--- src/rtl/cpu_pkg.sv ---
// cpu_pkg: shared encodings for the multicycle CPU controller and datapath.
package cpu_pkg;
    typedef enum logic [3:0] {
        S_INSTRUCTION_FETCH    = 4'd0,
        S_REGISTER_FETCH       = 4'd1,
        S_IMMEDIATE_INJECTION3 = 4'd2,
        S_ALU_R3               = 4'd3,
        S_ALU_RI3              = 4'd4,
        S_ALU4                 = 4'd5,
        S_BRANCH3              = 4'd6,
        S_MEMORY_REF3          = 4'd7,
        S_LOAD4                = 4'd8,
        S_STORE4               = 4'd9,
        S_LOAD5                = 4'd10,
        S_JUMP3                = 4'd11
    } state_e;

    localparam logic [5:0] OP_ADD  = 6'h00, OP_SUB  = 6'h01, OP_AND  = 6'h02;
    localparam logic [5:0] OP_OR   = 6'h03, OP_XOR  = 6'h04, OP_SLT  = 6'h05;
    localparam logic [5:0] OP_ADDI = 6'h08, OP_SUBI = 6'h09, OP_ANDI = 6'h0A;
    localparam logic [5:0] OP_ORI  = 6'h0B, OP_XORI = 6'h0C, OP_SLTI = 6'h0D;
    localparam logic [5:0] OP_LDI  = 6'h10, OP_LD   = 6'h20, OP_STR  = 6'h21;
    localparam logic [5:0] OP_BEQ  = 6'h30, OP_JUMP = 6'h38;

    localparam logic [3:0] ALU_ADD = 4'd0, ALU_SUB = 4'd1, ALU_AND = 4'd2;
    localparam logic [3:0] ALU_OR  = 4'd3, ALU_XOR = 4'd4, ALU_SLT = 4'd5;

    localparam logic [1:0] WD_ALUOUT = 2'b00, WD_MDR = 2'b01, WD_IMM = 2'b10;
    localparam logic [1:0] SRCB_REGB = 2'b00, SRCB_ONE = 2'b01, SRCB_IMM = 2'b10, SRCB_BROFF = 2'b11;
    localparam logic [1:0] PC_ALU = 2'b00, PC_ALUOUT = 2'b01, PC_JUMP = 2'b10;

    typedef struct packed {
        logic       pc_write;
        logic       pc_write_cond;
        logic       mem_get_data;
        logic       mem_read;
        logic [1:0] reg_wdata_sel;
        logic       ir_write;
        logic       reg_write;
        logic       alu_src_a;
        logic [1:0] alu_src_b;
        logic [3:0] alu_op;
        logic [1:0] pc_src;
        logic       reg_track_sel;
    } ctrl_t;
endpackage

--- src/rtl/alu_op_decode.sv ---
// alu_op_decode: maps the opcode's low three bits to an ALU operation.
module alu_op_decode
    import cpu_pkg::*;
(
    input  logic [2:0] op_low_i,
    output logic [3:0] alu_op_o
);
    always_comb alu_op_o = (op_low_i > 3'd5) ? ALU_ADD : {1'b0, op_low_i};
endmodule

--- src/rtl/control_decode.sv ---
// control_decode: registered state/opcode to datapath control decoder.
module control_decode
    import cpu_pkg::*;
(
    input  logic       clk,
    input  logic       rst_n,
    input  logic [3:0] state,
    input  logic [5:0] opcode,
    output logic       pcWrite,
    output logic       pcWriteCond,
    output logic       memGetData,
    output logic       memRead,
    output logic [1:0] regWriteDataSelect,
    output logic       irWrite,
    output logic       regWrite,
    output logic       aluSrcA,
    output logic [1:0] aluSrcB,
    output logic [3:0] aluOP,
    output logic [1:0] pcSrc,
    output logic       regTrackSelect
);
    ctrl_t      ctrl_d, ctrl_q;
    logic [3:0] op_alu;
    logic       unused_opcode_hi;

    assign unused_opcode_hi = ^opcode[5:4];

    alu_op_decode u_alu_op_decode (
        .op_low_i (opcode[2:0]),
        .alu_op_o (op_alu)
    );

    always_comb begin
        ctrl_d = '0;
        case (state_e'(state))
            S_INSTRUCTION_FETCH: begin
                ctrl_d.mem_read  = 1'b1;
                ctrl_d.ir_write  = 1'b1;
                ctrl_d.alu_src_b = SRCB_ONE;
                ctrl_d.pc_src    = PC_ALU;
                ctrl_d.pc_write  = 1'b1;
            end
            S_REGISTER_FETCH: ctrl_d.alu_src_b = SRCB_BROFF;
            S_IMMEDIATE_INJECTION3: begin
                ctrl_d.reg_write     = 1'b1;
                ctrl_d.reg_wdata_sel = WD_IMM;
                ctrl_d.reg_track_sel = 1'b1;
            end
            S_ALU_R3: begin
                ctrl_d.alu_src_a = 1'b1;
                ctrl_d.alu_src_b = SRCB_REGB;
                ctrl_d.alu_op    = op_alu;
            end
            S_ALU_RI3: begin
                ctrl_d.alu_src_a = 1'b1;
                ctrl_d.alu_src_b = SRCB_IMM;
                ctrl_d.alu_op    = op_alu;
            end
            // opcode[3] separates I-type (rt destination) from R-type (rd)
            S_ALU4: begin
                ctrl_d.reg_write     = 1'b1;
                ctrl_d.reg_wdata_sel = WD_ALUOUT;
                ctrl_d.reg_track_sel = opcode[3];
            end
            S_BRANCH3: begin
                ctrl_d.alu_src_a     = 1'b1;
                ctrl_d.alu_src_b     = SRCB_REGB;
                ctrl_d.alu_op        = ALU_SUB;
                ctrl_d.pc_write_cond = 1'b1;
                ctrl_d.pc_src        = PC_ALUOUT;
            end
            S_MEMORY_REF3: begin
                ctrl_d.alu_src_a = 1'b1;
                ctrl_d.alu_src_b = SRCB_IMM;
            end
            S_LOAD4: begin
                ctrl_d.mem_get_data = 1'b1;
                ctrl_d.mem_read     = 1'b1;
            end
            S_STORE4: ctrl_d.mem_get_data = 1'b1;
            S_LOAD5: begin
                ctrl_d.reg_write     = 1'b1;
                ctrl_d.reg_wdata_sel = WD_MDR;
                ctrl_d.reg_track_sel = 1'b1;
            end
            S_JUMP3: begin
                ctrl_d.pc_write = 1'b1;
                ctrl_d.pc_src   = PC_JUMP;
            end
            default: ctrl_d = '0;
        endcase
    end

    always_ff @(posedge clk or negedge rst_n) begin
        if (!rst_n) ctrl_q <= '0;
        else        ctrl_q <= ctrl_d;
    end

    assign pcWrite            = ctrl_q.pc_write;
    assign pcWriteCond        = ctrl_q.pc_write_cond;
    assign memGetData         = ctrl_q.mem_get_data;
    assign memRead            = ctrl_q.mem_read;
    assign regWriteDataSelect = ctrl_q.reg_wdata_sel;
    assign irWrite            = ctrl_q.ir_write;
    assign regWrite           = ctrl_q.reg_write;
    assign aluSrcA            = ctrl_q.alu_src_a;
    assign aluSrcB            = ctrl_q.alu_src_b;
    assign aluOP              = ctrl_q.alu_op;
    assign pcSrc              = ctrl_q.pc_src;
    assign regTrackSelect     = ctrl_q.reg_track_sel;
endmodule

--- config.mk ---
export PLATFORM = ihp-sg13g2
export DESIGN_NAME = control_decode
export DESIGN_NICKNAME = d
export VERILOG_FILES = /design/src/rtl/cpu_pkg.sv /design/src/rtl/alu_op_decode.sv /design/src/rtl/control_decode.sv
export SDC_FILE = /design/constraint.sdc
export NUM_CORES = 1
export LEC_CHECK = 0
export BUFFER_PORTS_ARGS = -buffer_cell sg13g2_buf_1
export CORE_AREA = 18 18 81 84
export CTS_CLUSTER_DIAMETER = 30
export DETAILED_ROUTE_END_ITERATION = 10
export DIE_AREA = 0 0 99 102
export PLACE_DENSITY = 0.66
export SYNTH_ARGS = -nofsm -noshare
export SYNTH_HDL_FRONTEND = slang
export SYNTH_SLANG_ARGS = --single-unit
--- constraint.sdc ---
create_clock -name clk -period 1.39 [get_ports clk]
set_clock_uncertainty 0.2 [all_clocks]
set_input_delay 0.0695 -clock clk [delete_from_list [all_inputs] [get_ports clk]]
set_output_delay 0.0695 -clock clk [all_outputs]
set_load 0.05 [all_outputs]
After elaboration in Yosys (flattened, before gate mapping)
Cells that the tools add are included.
{ "word_totals": {"regBits": 18, "latchBits": 0, "ramBits": 0, "rom_bits": 0, "input_bits": 12, "out_inout_bits": 18, "word_cells": 46, "mem_count": 0} }
{ "op_classes": {"add_sub_neg": 0, "n_mul": 0, "n_div": 0, "magnitude_cmp": 1, "eq_ne": 11, "shift": 0, "mux": 13, "bitwise": 0, "reduce_logical": 9} }
{ "op_table": {"columns": ["op", "count"], "rows": [
  ["== test 4 x 3 -> 1 bit, second input constant", 4],
  ["== test 4 bit, second input constant", 4],
  ["OR reduction 2 bit", 6],
  ["== test 4 x 2 -> 1 bit, second input constant", 2],
  ["case mux 2 bit (2 select lines)", 2],
  ["case mux 4 bit (2 select lines)", 1],
  ["two-way mux 1 bit", 7],
  ["case mux 2 bit (3 select lines)", 1],
  ["== test 4 x 1 -> 1 bit, second input constant", 1],
  ["zero test 4 bit", 1],
  ["OR reduction 4 bit", 1],
  ["> comparator 3 bit, second input constant", 1],
  ["two-way mux 3 bit", 1],
  ["OR reduction 3 bit", 1],
  ["case mux 1 bit (2 select lines)", 1]
]} }

Logic depth before layout (Yosys ltp)
Gate-level depths: netlist of the first run.
{ "logic_depth": {"depth_word": 3, "ltp_mapped": 4, "ltp_nobuf": 3} }

Cells and area by module
A second synthesis of the first run with hierarchy kept.
{ "unflattened": {"hier_cells": 64, "area_unflattened_um2": 1284.6} }
{ "by_module_without_submodules": {"columns": ["module", "instances", "cells_each", "area_per_inst_um2", "seq_area_each_um2"], "rows": [
  ["control_decode", 1, 58, 1237.4, 832.8],
  ["alu_op_decode", 1, 6, 47.2, 0.0]
]} }

Worst setup path after synthesis of the first run
OpenSTA, ideal clock, no wires.
{ "synth_path": {"path_type": "register -> output", "from": "register pcWriteCond (netlist name)", "to": "output pcSrc[0]", "t_arrival_ns": 0.547, "required_time_ns": 1.121, "slack_ns": 0.574, "path_stages_with_launch": 2, "path_buffers": 1, "path_cell_list": "dfrbpq_1 -> buf_1"} }
{ "synth_lines": {"columns": ["element", "line", "text"], "rows": [
  ["to (decl)", "control_decode.sv:19", "output logic [1:0] pcSrc,"]
]} }

==> results of run 1 <==
==> power groups by stage <==
stage / clock (mW) / sequential, mW / combinational, mW
after floorplan: 0 / 0.680 / 0.0339
after global placement: 0 / 0.650 / 0.0880
after detailed placement: 0 / 0.651 / 0.0891
after CTS: 0.166 / 0.643 / 0.111
after global routing: 0.190 / 0.642 / 0.120
final: 0.159 / 0.643 / 0.111
==> synth_stat cells, drive strengths merged <==
master / instances / share of area
tielo: 1 / 0.0060
o21ai: 3 / 0.023
nand3b: 1 / 0.011
dfrbpq: 16 / 0.65
mux2: 1 / 0.017
buf: 4 / 0.051
and2: 1 / 0.0075
nor2: 5 / 0.030
nand2b: 4 / 0.030
or2: 2 / 0.015
xnor2: 1 / 0.012
nor4: 3 / 0.027
nor3: 2 / 0.021
nand4: 1 / 0.0090
a21o: 1 / 0.011
nand2: 2 / 0.012
nor2b: 3 / 0.026
a21oi: 2 / 0.015
nand3: 1 / 0.0075
inv: 4 / 0.018
==> critical path, delay by kind of cell <==
family	cells	cell delay, ns
buf+inv	4	0.87
simple gates	1	0.15
==> stage by stage <==
stage          setup WS (ns)  utilization  hold WS [ns]
3_5_place_dp           0.414        0.341        0.0226
6_report               0.170        0.416        0.0222
5_1_grt                0.141        0.416        0.0184
2_1_floorplan          0.574            -       -0.0762
4_1_cts               0.0234        0.417       0.00529
3_3_place_gp           0.415        0.341        0.0240
==> kinds of logic after synthesis <==
| kind of cell | count (synthesis) | synth area share |
|---|---|---|
| simple gates | 25 | 0.196 |
| flops | 16 | 0.652 |
| buf+inv | 8 | 0.0694 |
| compound gates | 6 | 0.0483 |
| xor+xnor | 1 | 0.0121 |
| mux | 1 | 0.0166 |
| other cells | 1 | 0.00603 |
==> final timing paths <==
path	cells after the start	to	slack, ns
max in group asynchronous	3	aluSrcA$_DFF_PN0_	0.46
worst max-delay path	5	aluOP[1]$_DFF_PN0_	0.17
worst min-delay path	3	pcWriteCond$_DFF_PN0_	0.02
min in group asynchronous	2	aluSrcB[0]$_DFF_PN0_	0.26
==> timing repair <==
item / CTS / global route
gates resized for setup: 0 / 3
hold endpoints to repair: 15 / 0
setup buffers: 0 / 0
setup endpoints to repair: 0 / 4
hold buffers: 16 / 0
==> layer usage <==
metal | GRT usage | vias up | wire, um
Metal5 | 0 | - | 0
Metal4 | 0 | 0 | 12
Metal3 | 0.0435 | 4 | 779
Metal2 | 0.106 | 210 | 1470
Metal1 | - | 294 | -
==> final cells by class <==
cell class / count / area (um2) / share of cell area
tie cells: 1 / 7.26 / 0.00435
clock buffers: 5 / 45.4 / 0.0272
multi-input cells: 33 / 332 / 0.199
flip-flops and latches: 16 / 784 / 0.470
inverters: 4 / 21.8 / 0.0130
repair buffers: 46 / 479 / 0.287
==> results by group, run 1 <==
Run
  • # Max-Cap Violations: 0

STA
  • Final count of pins violating max slew: 0
  • # setup viols final: 0
  • Slew at the pin closest to its max-slew limit: 0.224 ns
  • Aggregate negative setup slack: 0 ns
  • Post-route fraction of the period consumed by the critical path: 0.878
  • Clock period minus final worst setup slack: 1.22 ns
  • Highest achievable clock rate: 819 MHz
  • Final Hold Viols: 0
  • Max-fanout violation count: 0
  • Worst slew margin relative to its limit: 0.911
  • RSZ-0062 raised after global routing: no

Power and ir drop
  • Switching power total: 0.157 mW
  • Pwr per Cell Area: 547 nW/um2
  • Sequential fraction of design power: 0.704
  • Leakage power: 154 nW
  • Internal portion of total power: 0.755 mW
  • Switch share: 0.172
  • Power share of the combinational group: 0.122
  • Power Total: 0.913 mW
  • Peak supply drop: 0.00170 V
  • Relative contribution of the clock network to total power: 0.174

Global route
  • Via count of the first global-routing pass: 527
  • Pin count of the biggest net entering global routing: 9
  • Remaining global-route overflow: 0
  • Total routing usage reported by global routing: 0.0357
  • Initial antenna violation count: 0
  • Wire length of the first global-routing pass: 3.62 mm

Cells and area
  • Design Area, Final: 1670 um2
  • Highest-count cells in the layout ignoring fill and taps: sg13g2_buf_1 (29), sg13g2_dfrbpq_1 (16), sg13g2_dlygate4sd3_1 (15)
  • Antenna diode count: 0
  • Final nets: 119
  • Number of flip-flops in the largest register: 3
  • Count of placed standard cells in the final layout, fillers left out: 105
  • Fillers: 252
  • Proportion of layout cells with a drive suffix above 1: 0.0952
  • Synthesis-to-layout area growth: 38.8%
  • Most common library cell in the layout ignoring fill and taps: sg13g2_buf_1

Floorplan
  • Core region area: 4010 um2
  • Well Taps: 0
  • Die width: 99 um
  • Placement row count: 17
  • # IOs: 30
  • Die area: 10100 um2
  • Die boundary height: 102 um
  • Effective utilization at floorplan: 0.300

Clock network
  • Sink Count: 16
  • Clock tree from TritonCTS: done
  • Clock tree root buffer cell: sg13g2_buf_2
  • Clock buffers created by TritonCTS: 5
  • Maximum buffer depth of the clock tree: 2
  • # H-tree levels: 2
  • Clock transition at path regs: 0.04 ns

Routing
  • Via count: 508
  • Final wirelength: 2.26 mm
  • Post-DRT Antenna Nets: 0
  • Number of iterations in the first detailed-routing pass: 4
  • Number of DRC violations after detailed routing: 0
  • Detailed Route Iter0 Violations: 40
  • Routed wire length per instance: 21.5 um
  • DR vias/cell: 4.84

Critical path
  • Critical path's largest stage delay: 0.40 ns
  • Crit path from: opcode[1]
  • Cells along the critical path: dlygate4sd3_1 > buf_1 > inv_1 > nor4_1 > dlygate4sd3_1
  • Kind of start point of the critical path: primary input
  • Most Frequent Cell on Critical Path: sg13g2_dlygate4sd3_1
  • Critical Setup Path Class: in -> reg
  • Required time worst endpoint: 1.25 ns
  • Data arrival at the endpoint of the critical path: 1.08 ns
  • Worst path slowest cell: sg13g2_dlygate4sd3_1
  • Element type at the critical path end: register
  • Biggest fanout along the worst timing path: 3

Placement
  • Placed wire-length estimate: 1.69 mm
  • Placed cell count: 85
  • Number of port buffers: 26
  • Instance area at placement: 1370 um2
  • Gp weighted congestion: 0.470

Logic synthesis
  • Number of different library cells in the post-synthesis netlist: 23
  • Nets in the synthesized netlist: 70
  • Sequential area share after synthesis: 0.652
  • Register bit count reported by yosys: 16
  • Syn Inst Count: 58
  • Average instance area after synthesis: 20.7 um2
  • Yosys Warn Count: 1
  • Post-Synthesis Cell Area: 1200 um2

Worst hold path
  • Start point of the worst hold path: state[1]
  • Class of the worst hold path: in -> reg

Run status
  • Outcome: complete, no violations
Power figures use the tool's default switching activity.
==> run 2, diff against run 1 <==
--- a/config.mk
+++ b/config.mk
@@ -7,6 +7,7 @@
 export LEC_CHECK = 0
 export BUFFER_PORTS_ARGS = -buffer_cell sg13g2_buf_1
 export CORE_AREA = 18 18 81 84
+export CTS_BUF_LIST = sg13g2_buf_8
 export CTS_CLUSTER_DIAMETER = 30
 export DETAILED_ROUTE_END_ITERATION = 10
 export DIE_AREA = 0 0 99 102
==> run 2 against run 1 <==
  * Combinational power is 4% lower
  * Die area stayed put
  * First-iteration DRC count is 80% higher
  * Worst setup slack worse by 0.046 ns
  * Non-clock buffer count is 3 lower
  * Hold slack better by 0.0017 ns
  * Via count is 0.59% higher
  * Utilization is 0.27 points higher
  * Sequential power hardly changed
  * Final cell count is 2.9% lower
  * Design area is 0.65% higher
  * Clock power is 140% higher
  * Largest power group unchanged
  * Highest routed layer unchanged
==> results by group, run 2 (synthesized netlist as in run 1, its figures left out) <==
Run status
  • Outcome: complete, no violations

Clock network
  • Sink Count: 16 (unchanged)
  • Clock transition at path regs: 0.02 ns (-0.02 ns)
  • Clock tree root buffer cell: sg13g2_buf_8
  • # H-tree levels: 2 (unchanged)
  • Clock buffers created by TritonCTS: 5 (unchanged)
  • Number of cells upsized or downsized after cts: 0 (unchanged)
  • Clock tree from TritonCTS: done
  • Maximum buffer depth of the clock tree: 2 (unchanged)

Critical path
  • Biggest fanout along the worst timing path: 3 (unchanged)
  • Required time worst endpoint: 1.21 ns (-0.04 ns)
  • Data arrival at the endpoint of the critical path: 1.08 ns (about the same)
  • Critical Setup Path Class: in -> reg
  • Crit path from: opcode[1]
  • Kind of start point of the critical path: primary input
  • Element type at the critical path end: register

Power and ir drop
  • Pwr per Cell Area: 672 nW/um2 (+23%)
  • Peak supply drop: 0.00277 V (+63%)
  • Internal portion of total power: 0.949 mW (+26%)
  • Power share of the combinational group: 0.095 (-0.027)
  • Sequential fraction of design power: 0.572 (-0.132)
  • Switching power total: 0.181 mW (+15%)
  • Switch share: 0.160 (-0.0123)
  • Leakage power: 155 nW (+0.47%)
  • Relative contribution of the clock network to total power: 0.333 (+0.159)

STA
  • Clock period minus final worst setup slack: 1.27 ns (+0.0458 ns)
  • Highest achievable clock rate: 790 MHz (-3.6%)
  • Aggregate negative setup slack: 0 ns (unchanged)
  • Smallest setup slack after layout: 0.124 ns (-0.0458 ns)
  • Final count of pins violating max slew: 0 (unchanged)
  • Worst slew margin relative to its limit: 0.911 (about the same)
  • Final Hold Viols: 0 (unchanged)
  • Slew at the pin closest to its max-slew limit: 0.223 ns (-0.00105 ns)
  • # setup viols final: 0 (unchanged)
  • Final hold slack: 0.0239 ns (+0.00175 ns)
  • Post-route fraction of the period consumed by the critical path: 0.911 (+0.0329)
  • Max-fanout violation count: 0 (unchanged)
  • RSZ-0062 raised after global routing: no

Routing
  • Wire length on Metal2: 1.29 mm (-13%)
  • Via count: 511 (+0.59%)
  • Highest layer used for signal routing: Metal4
  • Number of iterations in the first detailed-routing pass: 2 (-2)
  • DR vias/cell: 5.01 (+3.5%)
  • Length of routed Metal4 wiring: 10 um (-17%)
  • Final wirelength: 2.14 mm (-5.3%)
  • Detailed Route Iter0 Violations: 72 (+80%)
  • Post-DRT Antenna Nets: 0 (unchanged)
  • Sum of Metal3 wire segment lengths after detailed routing: 847 um (+8.7%)
  • Number of DRC violations after detailed routing: 0 (unchanged)
  • Routed wire length per instance: 21.0 um (-2.5%)

Global route
  • Initial antenna violation count: 0 (unchanged)
  • Remaining global-route overflow: 0 (unchanged)
  • Wire length of the first global-routing pass: 3.54 mm (-2.4%)
  • Total routing usage reported by global routing: 0.0344 (-0.00125)
  • Via count of the first global-routing pass: 533 (+1.1%)
  • Pin count of the biggest net entering global routing: 9 (unchanged)

Floorplan
  • Effective utilization at floorplan: 0.300 (unchanged)
  • Core region area: 4010 um2 (unchanged)
  • Die boundary height: 102 um (unchanged)
  • Well Taps: 0 (unchanged)
  • Die width: 99 um (unchanged)
  • Die area: 10100 um2 (unchanged)
  • # IOs: 30 (unchanged)
  • Placement row count: 17 (unchanged)

Placement
  • Gp weighted congestion: 0.470 (unchanged)
  • Number of port buffers: 26 (unchanged)
  • Worst slack, placed: 0.414 ns (unchanged)
  • Placed wire-length estimate: 1.69 mm (unchanged)
  • Placed cell count: 85 (unchanged)

Cells and area
  • Number of flip-flops in the largest register: 3 (unchanged)
  • Most common library cell in the layout ignoring fill and taps: sg13g2_buf_1
  • Count of placed standard cells in the final layout, fillers left out: 102 (-2.9%)
  • Core utilization of the finished layout: 0.419 (+0.00272)
  • Synthesis-to-layout area growth: 39.7%
  • Highest-count cells in the layout ignoring fill and taps: sg13g2_buf_1 (31), sg13g2_dfrbpq_1 (16), sg13g2_dlygate4sd3_1 (12)
  • Antenna diode count: 0 (unchanged)
  • Proportion of layout cells with a drive suffix above 1: 0.0784 (-0.0168)
  • Final nets: 116 (-2.5%)

Worst hold path
  • Start point of the worst hold path: state[0]
  • Class of the worst hold path: in -> reg

Run
  • # Max-Cap Violations: 0 (unchanged)
-- run 2: changes by cell type in the layout (fill, tap and decap cells not counted), sizes merged --
| cell | delta |
|---|---|
| buf | +1 |
| dlygate4sd2 | -1 |
| dlygate4sd3 | -3 |
-- run 2: per-layer routing --
metal | track usage | vias up
Metal1 | - | 291
Metal2 | 0.0954 | 214
Metal3 | 0.0472 | 6
Metal4 | 0 | 0
Metal5 | 0 | -
-- run 2: power groups by stage --
stage               logic [mW]  registers (mW)  clock network (mW)
floorplan               0.0339           0.680                   0
global placement        0.0880           0.650                   0
detailed placement      0.0891           0.651                   0
CTS                      0.108           0.646               0.385
global route             0.116           0.647               0.410
finish                   0.107           0.646               0.376
-- run 2: final timing paths --
check                                        to  depth (start not counted)
max in group asynchronous     aluSrcA$_DFF_PN0_                          3
worst min-delay path         pcSrc[1]$_DFF_PN0_                          3
worst max-delay path         aluOP[1]$_DFF_PN0_                          5
min in group asynchronous  aluSrcB[0]$_DFF_PN0_                          2
-- run 2: worst max-delay path: stages --
cell and delay, ns:
sg13g2_dlygate4sd3_1 0.34, sg13g2_buf_1 0.09, sg13g2_inv_1 0.04, sg13g2_nor4_1 0.15, sg13g2_dlygate4sd3_1 0.40
-- run 2: through the flow --
step,total power [mW],area [um2]
floorplan,0.714,1200
global placement,0.738,1370
detailed placement,0.740,1370
CTS,1.14,1680
global route,1.17,1680
finish,1.13,1680
-- run 2: layout make-up --
| class | instances | area [um2] |
|---|---|---|
| clock buffers | 5 | 118 |
| fillers | 253 | 2330 |
| inverters | 4 | 21.8 |
| multi-input cells | 33 | 328 |
| flip-flops and latches | 16 | 784 |
| tie cells | 1 | 7.26 |
| repair buffers | 43 | 421 |
-- run 2: what timing repair did --
action	4_1_cts	5_1_grt
hold buffers	12	0
endpoints found under the hold margin	11	0
endpoints found under the setup margin	0	0
setup buffers	0	0
==> run 3, diff against run 2 <==
--- a/config.mk
+++ b/config.mk
@@ -5,13 +5,16 @@
 export SDC_FILE = /design/constraint.sdc
 export NUM_CORES = 1
 export LEC_CHECK = 0
+export ABC_AREA = 0
 export BUFFER_PORTS_ARGS = -buffer_cell sg13g2_buf_1
+export CELL_PAD_IN_SITES_DETAIL_PLACEMENT = 0
+export CELL_PAD_IN_SITES_GLOBAL_PLACEMENT = 1
 export CORE_AREA = 18 18 81 84
 export CTS_BUF_LIST = sg13g2_buf_8
 export CTS_CLUSTER_DIAMETER = 30
 export DETAILED_ROUTE_END_ITERATION = 10
 export DIE_AREA = 0 0 99 102
-export PLACE_DENSITY = 0.66
+export PLACE_DENSITY = 0.78
 export SYNTH_ARGS = -nofsm -noshare
 export SYNTH_HDL_FRONTEND = slang
 export SYNTH_SLANG_ARGS = --single-unit
==> run 3 against run 2 <==
  * Count of clock-buffer cells in the layout unchanged
  * Flip-flop and latch count unchanged
  * Sequential share of layout area down 0.89 points
  * Wire length up 7.0%
  * Final cell count up 2.0%
  * Largest cell class unchanged
==> results by group, run 3 (synthesized netlist as in run 1, its figures left out) <==
Cells and area
  • Synthesis-to-layout area growth: 42.4%
  • Proportion of layout cells with a drive suffix above 1: 0.0769 (-0.00151)
  • Final nets: 118 (+1.7%)
  • Sequential cell area: 784 um2 (unchanged)
  • Highest-count cells in the layout ignoring fill and taps: sg13g2_buf_1 (31), sg13g2_dfrbpq_1 (16), sg13g2_dlygate4sd3_1 (14)
  • Number of flip-flops in the largest register: 3 (unchanged)
  • Fillers: 243 (-4.0%)
  • Antenna diode count: 0 (unchanged)
  • Area of combinational cells with multiple inputs: 328 um2 (unchanged)
  • Most common library cell in the layout ignoring fill and taps: sg13g2_buf_1
  • Core utilization of the finished layout: 0.427 (+0.00814)

Routing
  • Number of iterations in the first detailed-routing pass: 2 (unchanged)
  • Detailed Route Iter0 Violations: 75 (+4.2%)
  • Final wirelength: 2.29 mm (+7.0%)
  • DR vias/cell: 5.22 (+4.2%)
  • Routed wire length per instance: 22.0 um (+4.9%)
  • Post-DRT Antenna Nets: 0 (unchanged)
  • Via count: 543 (+6.3%)
  • Number of DRC violations after detailed routing: 0 (unchanged)

Global route
  • Wire length of the first global-routing pass: 3.53 mm (-0.20%)
  • Pin count of the biggest net entering global routing: 9 (unchanged)
  • Initial antenna violation count: 0 (unchanged)
  • Remaining global-route overflow: 0 (unchanged)
  • Total routing usage reported by global routing: 0.0340 (-0.000417)
  • Via count of the first global-routing pass: 549 (+3.0%)

Clock network
  • Clock tree root buffer cell: sg13g2_buf_8
  • Maximum buffer depth of the clock tree: 2 (unchanged)
  • Clock tree from TritonCTS: done
  • Sink Count: 16 (unchanged)
  • # H-tree levels: 2 (unchanged)
  • Clock buffers created by TritonCTS: 5 (unchanged)
  • Number of setup buffers added after CTS: 0 (unchanged)
  • Clock transition at path regs: 0.02 ns (about the same)

Power and ir drop
  • Pwr per Cell Area: 662 nW/um2 (-1.5%)
  • Leakage power: 155 nW (about the same)
  • Power Total: 1.13 mW (+0.43%)
  • Peak supply drop: 0.00196 V (-29%)

Critical path
  • Critical Setup Path Class: in -> reg
  • Data arrival at the endpoint of the critical path: 1.16 ns (+0.08 ns)
  • Most Frequent Cell on Critical Path: sg13g2_dlygate4sd3_1
  • Biggest fanout along the worst timing path: 3 (unchanged)
  • Critical path's largest stage delay: 0.42 ns (+0.02 ns)
  • Worst path slowest cell: sg13g2_dlygate4sd3_1
  • Required time worst endpoint: 1.21 ns (about the same)
  • Family with the most delay on the worst path: buffers and inverters
  • Critical path buffer and inverter count: 3 (-1)
  • Element type at the critical path end: register
  • Kind of start point of the critical path: primary input
  • Cells along the critical path: buf_1 > dlygate4sd3_1 > nor3_2 > nor2b_2 > dlygate4sd3_1

STA
  • Slew at the pin closest to its max-slew limit: 0.225 ns (+0.00252 ns)
  • Highest achievable clock rate: 744 MHz (-5.8%)
  • Final Hold Viols: 0 (unchanged)
  • Max-fanout violation count: 0 (unchanged)
  • Post-route fraction of the period consumed by the critical path: 0.967 (+0.0563)
  • RSZ-0062 raised after global routing: no
  • Clock period minus final worst setup slack: 1.34 ns (+0.0782 ns)
  • # setup viols final: 0 (unchanged)
  • Final count of pins violating max slew: 0 (unchanged)
  • Aggregate negative setup slack: 0 ns (unchanged)
  • Worst slew margin relative to its limit: 0.910 (-0.00101)
  • Final hold slack: 0.0286 ns (+0.00466 ns)

Placement
  • Number of port buffers: 26 (unchanged)
  • Gp weighted congestion: 0.449 (-4.4%)
  • Placed wire-length estimate: 1.72 mm (+1.5%)

Floorplan
  • Die boundary height: 102 um (unchanged)
  • Core region area: 4010 um2 (unchanged)
  • Effective utilization at floorplan: 0.300 (unchanged)
  • Die width: 99 um (unchanged)
  • Die area: 10100 um2 (unchanged)
  • # IOs: 30 (unchanged)
  • Well Taps: 0 (unchanged)
  • Placement row count: 17 (unchanged)

Run status
  • Outcome: complete, no violations

Worst hold path
  • Class of the worst hold path: in -> reg

Run
  • # Max-Cap Violations: 0 (unchanged)
-- run 3: stage by stage --
stage / instances / area [um2] / setup WS (ns)
2_1_floorplan: 58 / 1200 / 0.574
3_3_place_gp: 85 / 1370 / 0.388
3_5_place_dp: 85 / 1370 / 0.358
4_1_cts: 104 / 1710 / 0.0592
5_1_grt: 104 / 1710 / 0.0205
6_report: 104 / 1710 / 0.0456
-- run 3: path summary, 6_finish.rpt --
check | from | end | slack (ns) | depth (start not counted)
worst min-delay path | state[0] | aluSrcA$_DFF_PN0_ | 0.03 | 3
min in group asynchronous | rst_n | irWrite$_DFF_PN0_ | 0.35 | 2
max in group asynchronous | rst_n | aluOP[0]$_DFF_PN0_ | 0.36 | 3
worst max-delay path | state[3] | irWrite$_DFF_PN0_ | 0.05 | 5
-- run 3: final cells by class --
type	instances	share of cell area
Clock buffer	5	0.0689
Inverter	4	0.0127
Multi-Input combinational cell	33	0.192
Timing Repair Buffer	45	0.265
Tie cell	1	0.00424
Sequential cell	16	0.458
-- run 3: power by group --
| group | internal (mW) | switching [mW] |
|---|---|---|
| logic | 0.0431 | 0.0679 |
| clock network | 0.264 | 0.113 |
| registers | 0.644 | 0.00227 |
| total | 0.951 | 0.183 |
-- run 3: timing repair --
action	4_1_cts	5_1_grt
hold buffers	14	0
gates resized for setup	0	0
hold endpoints to repair	13	0
-- run 3: routing by layer --
metal   share of wire  wire (um)  track usage
Metal5              0          0            0
Metal4          0.023         52            0
Metal3           0.39        891       0.0401
Metal2           0.59       1350        0.102
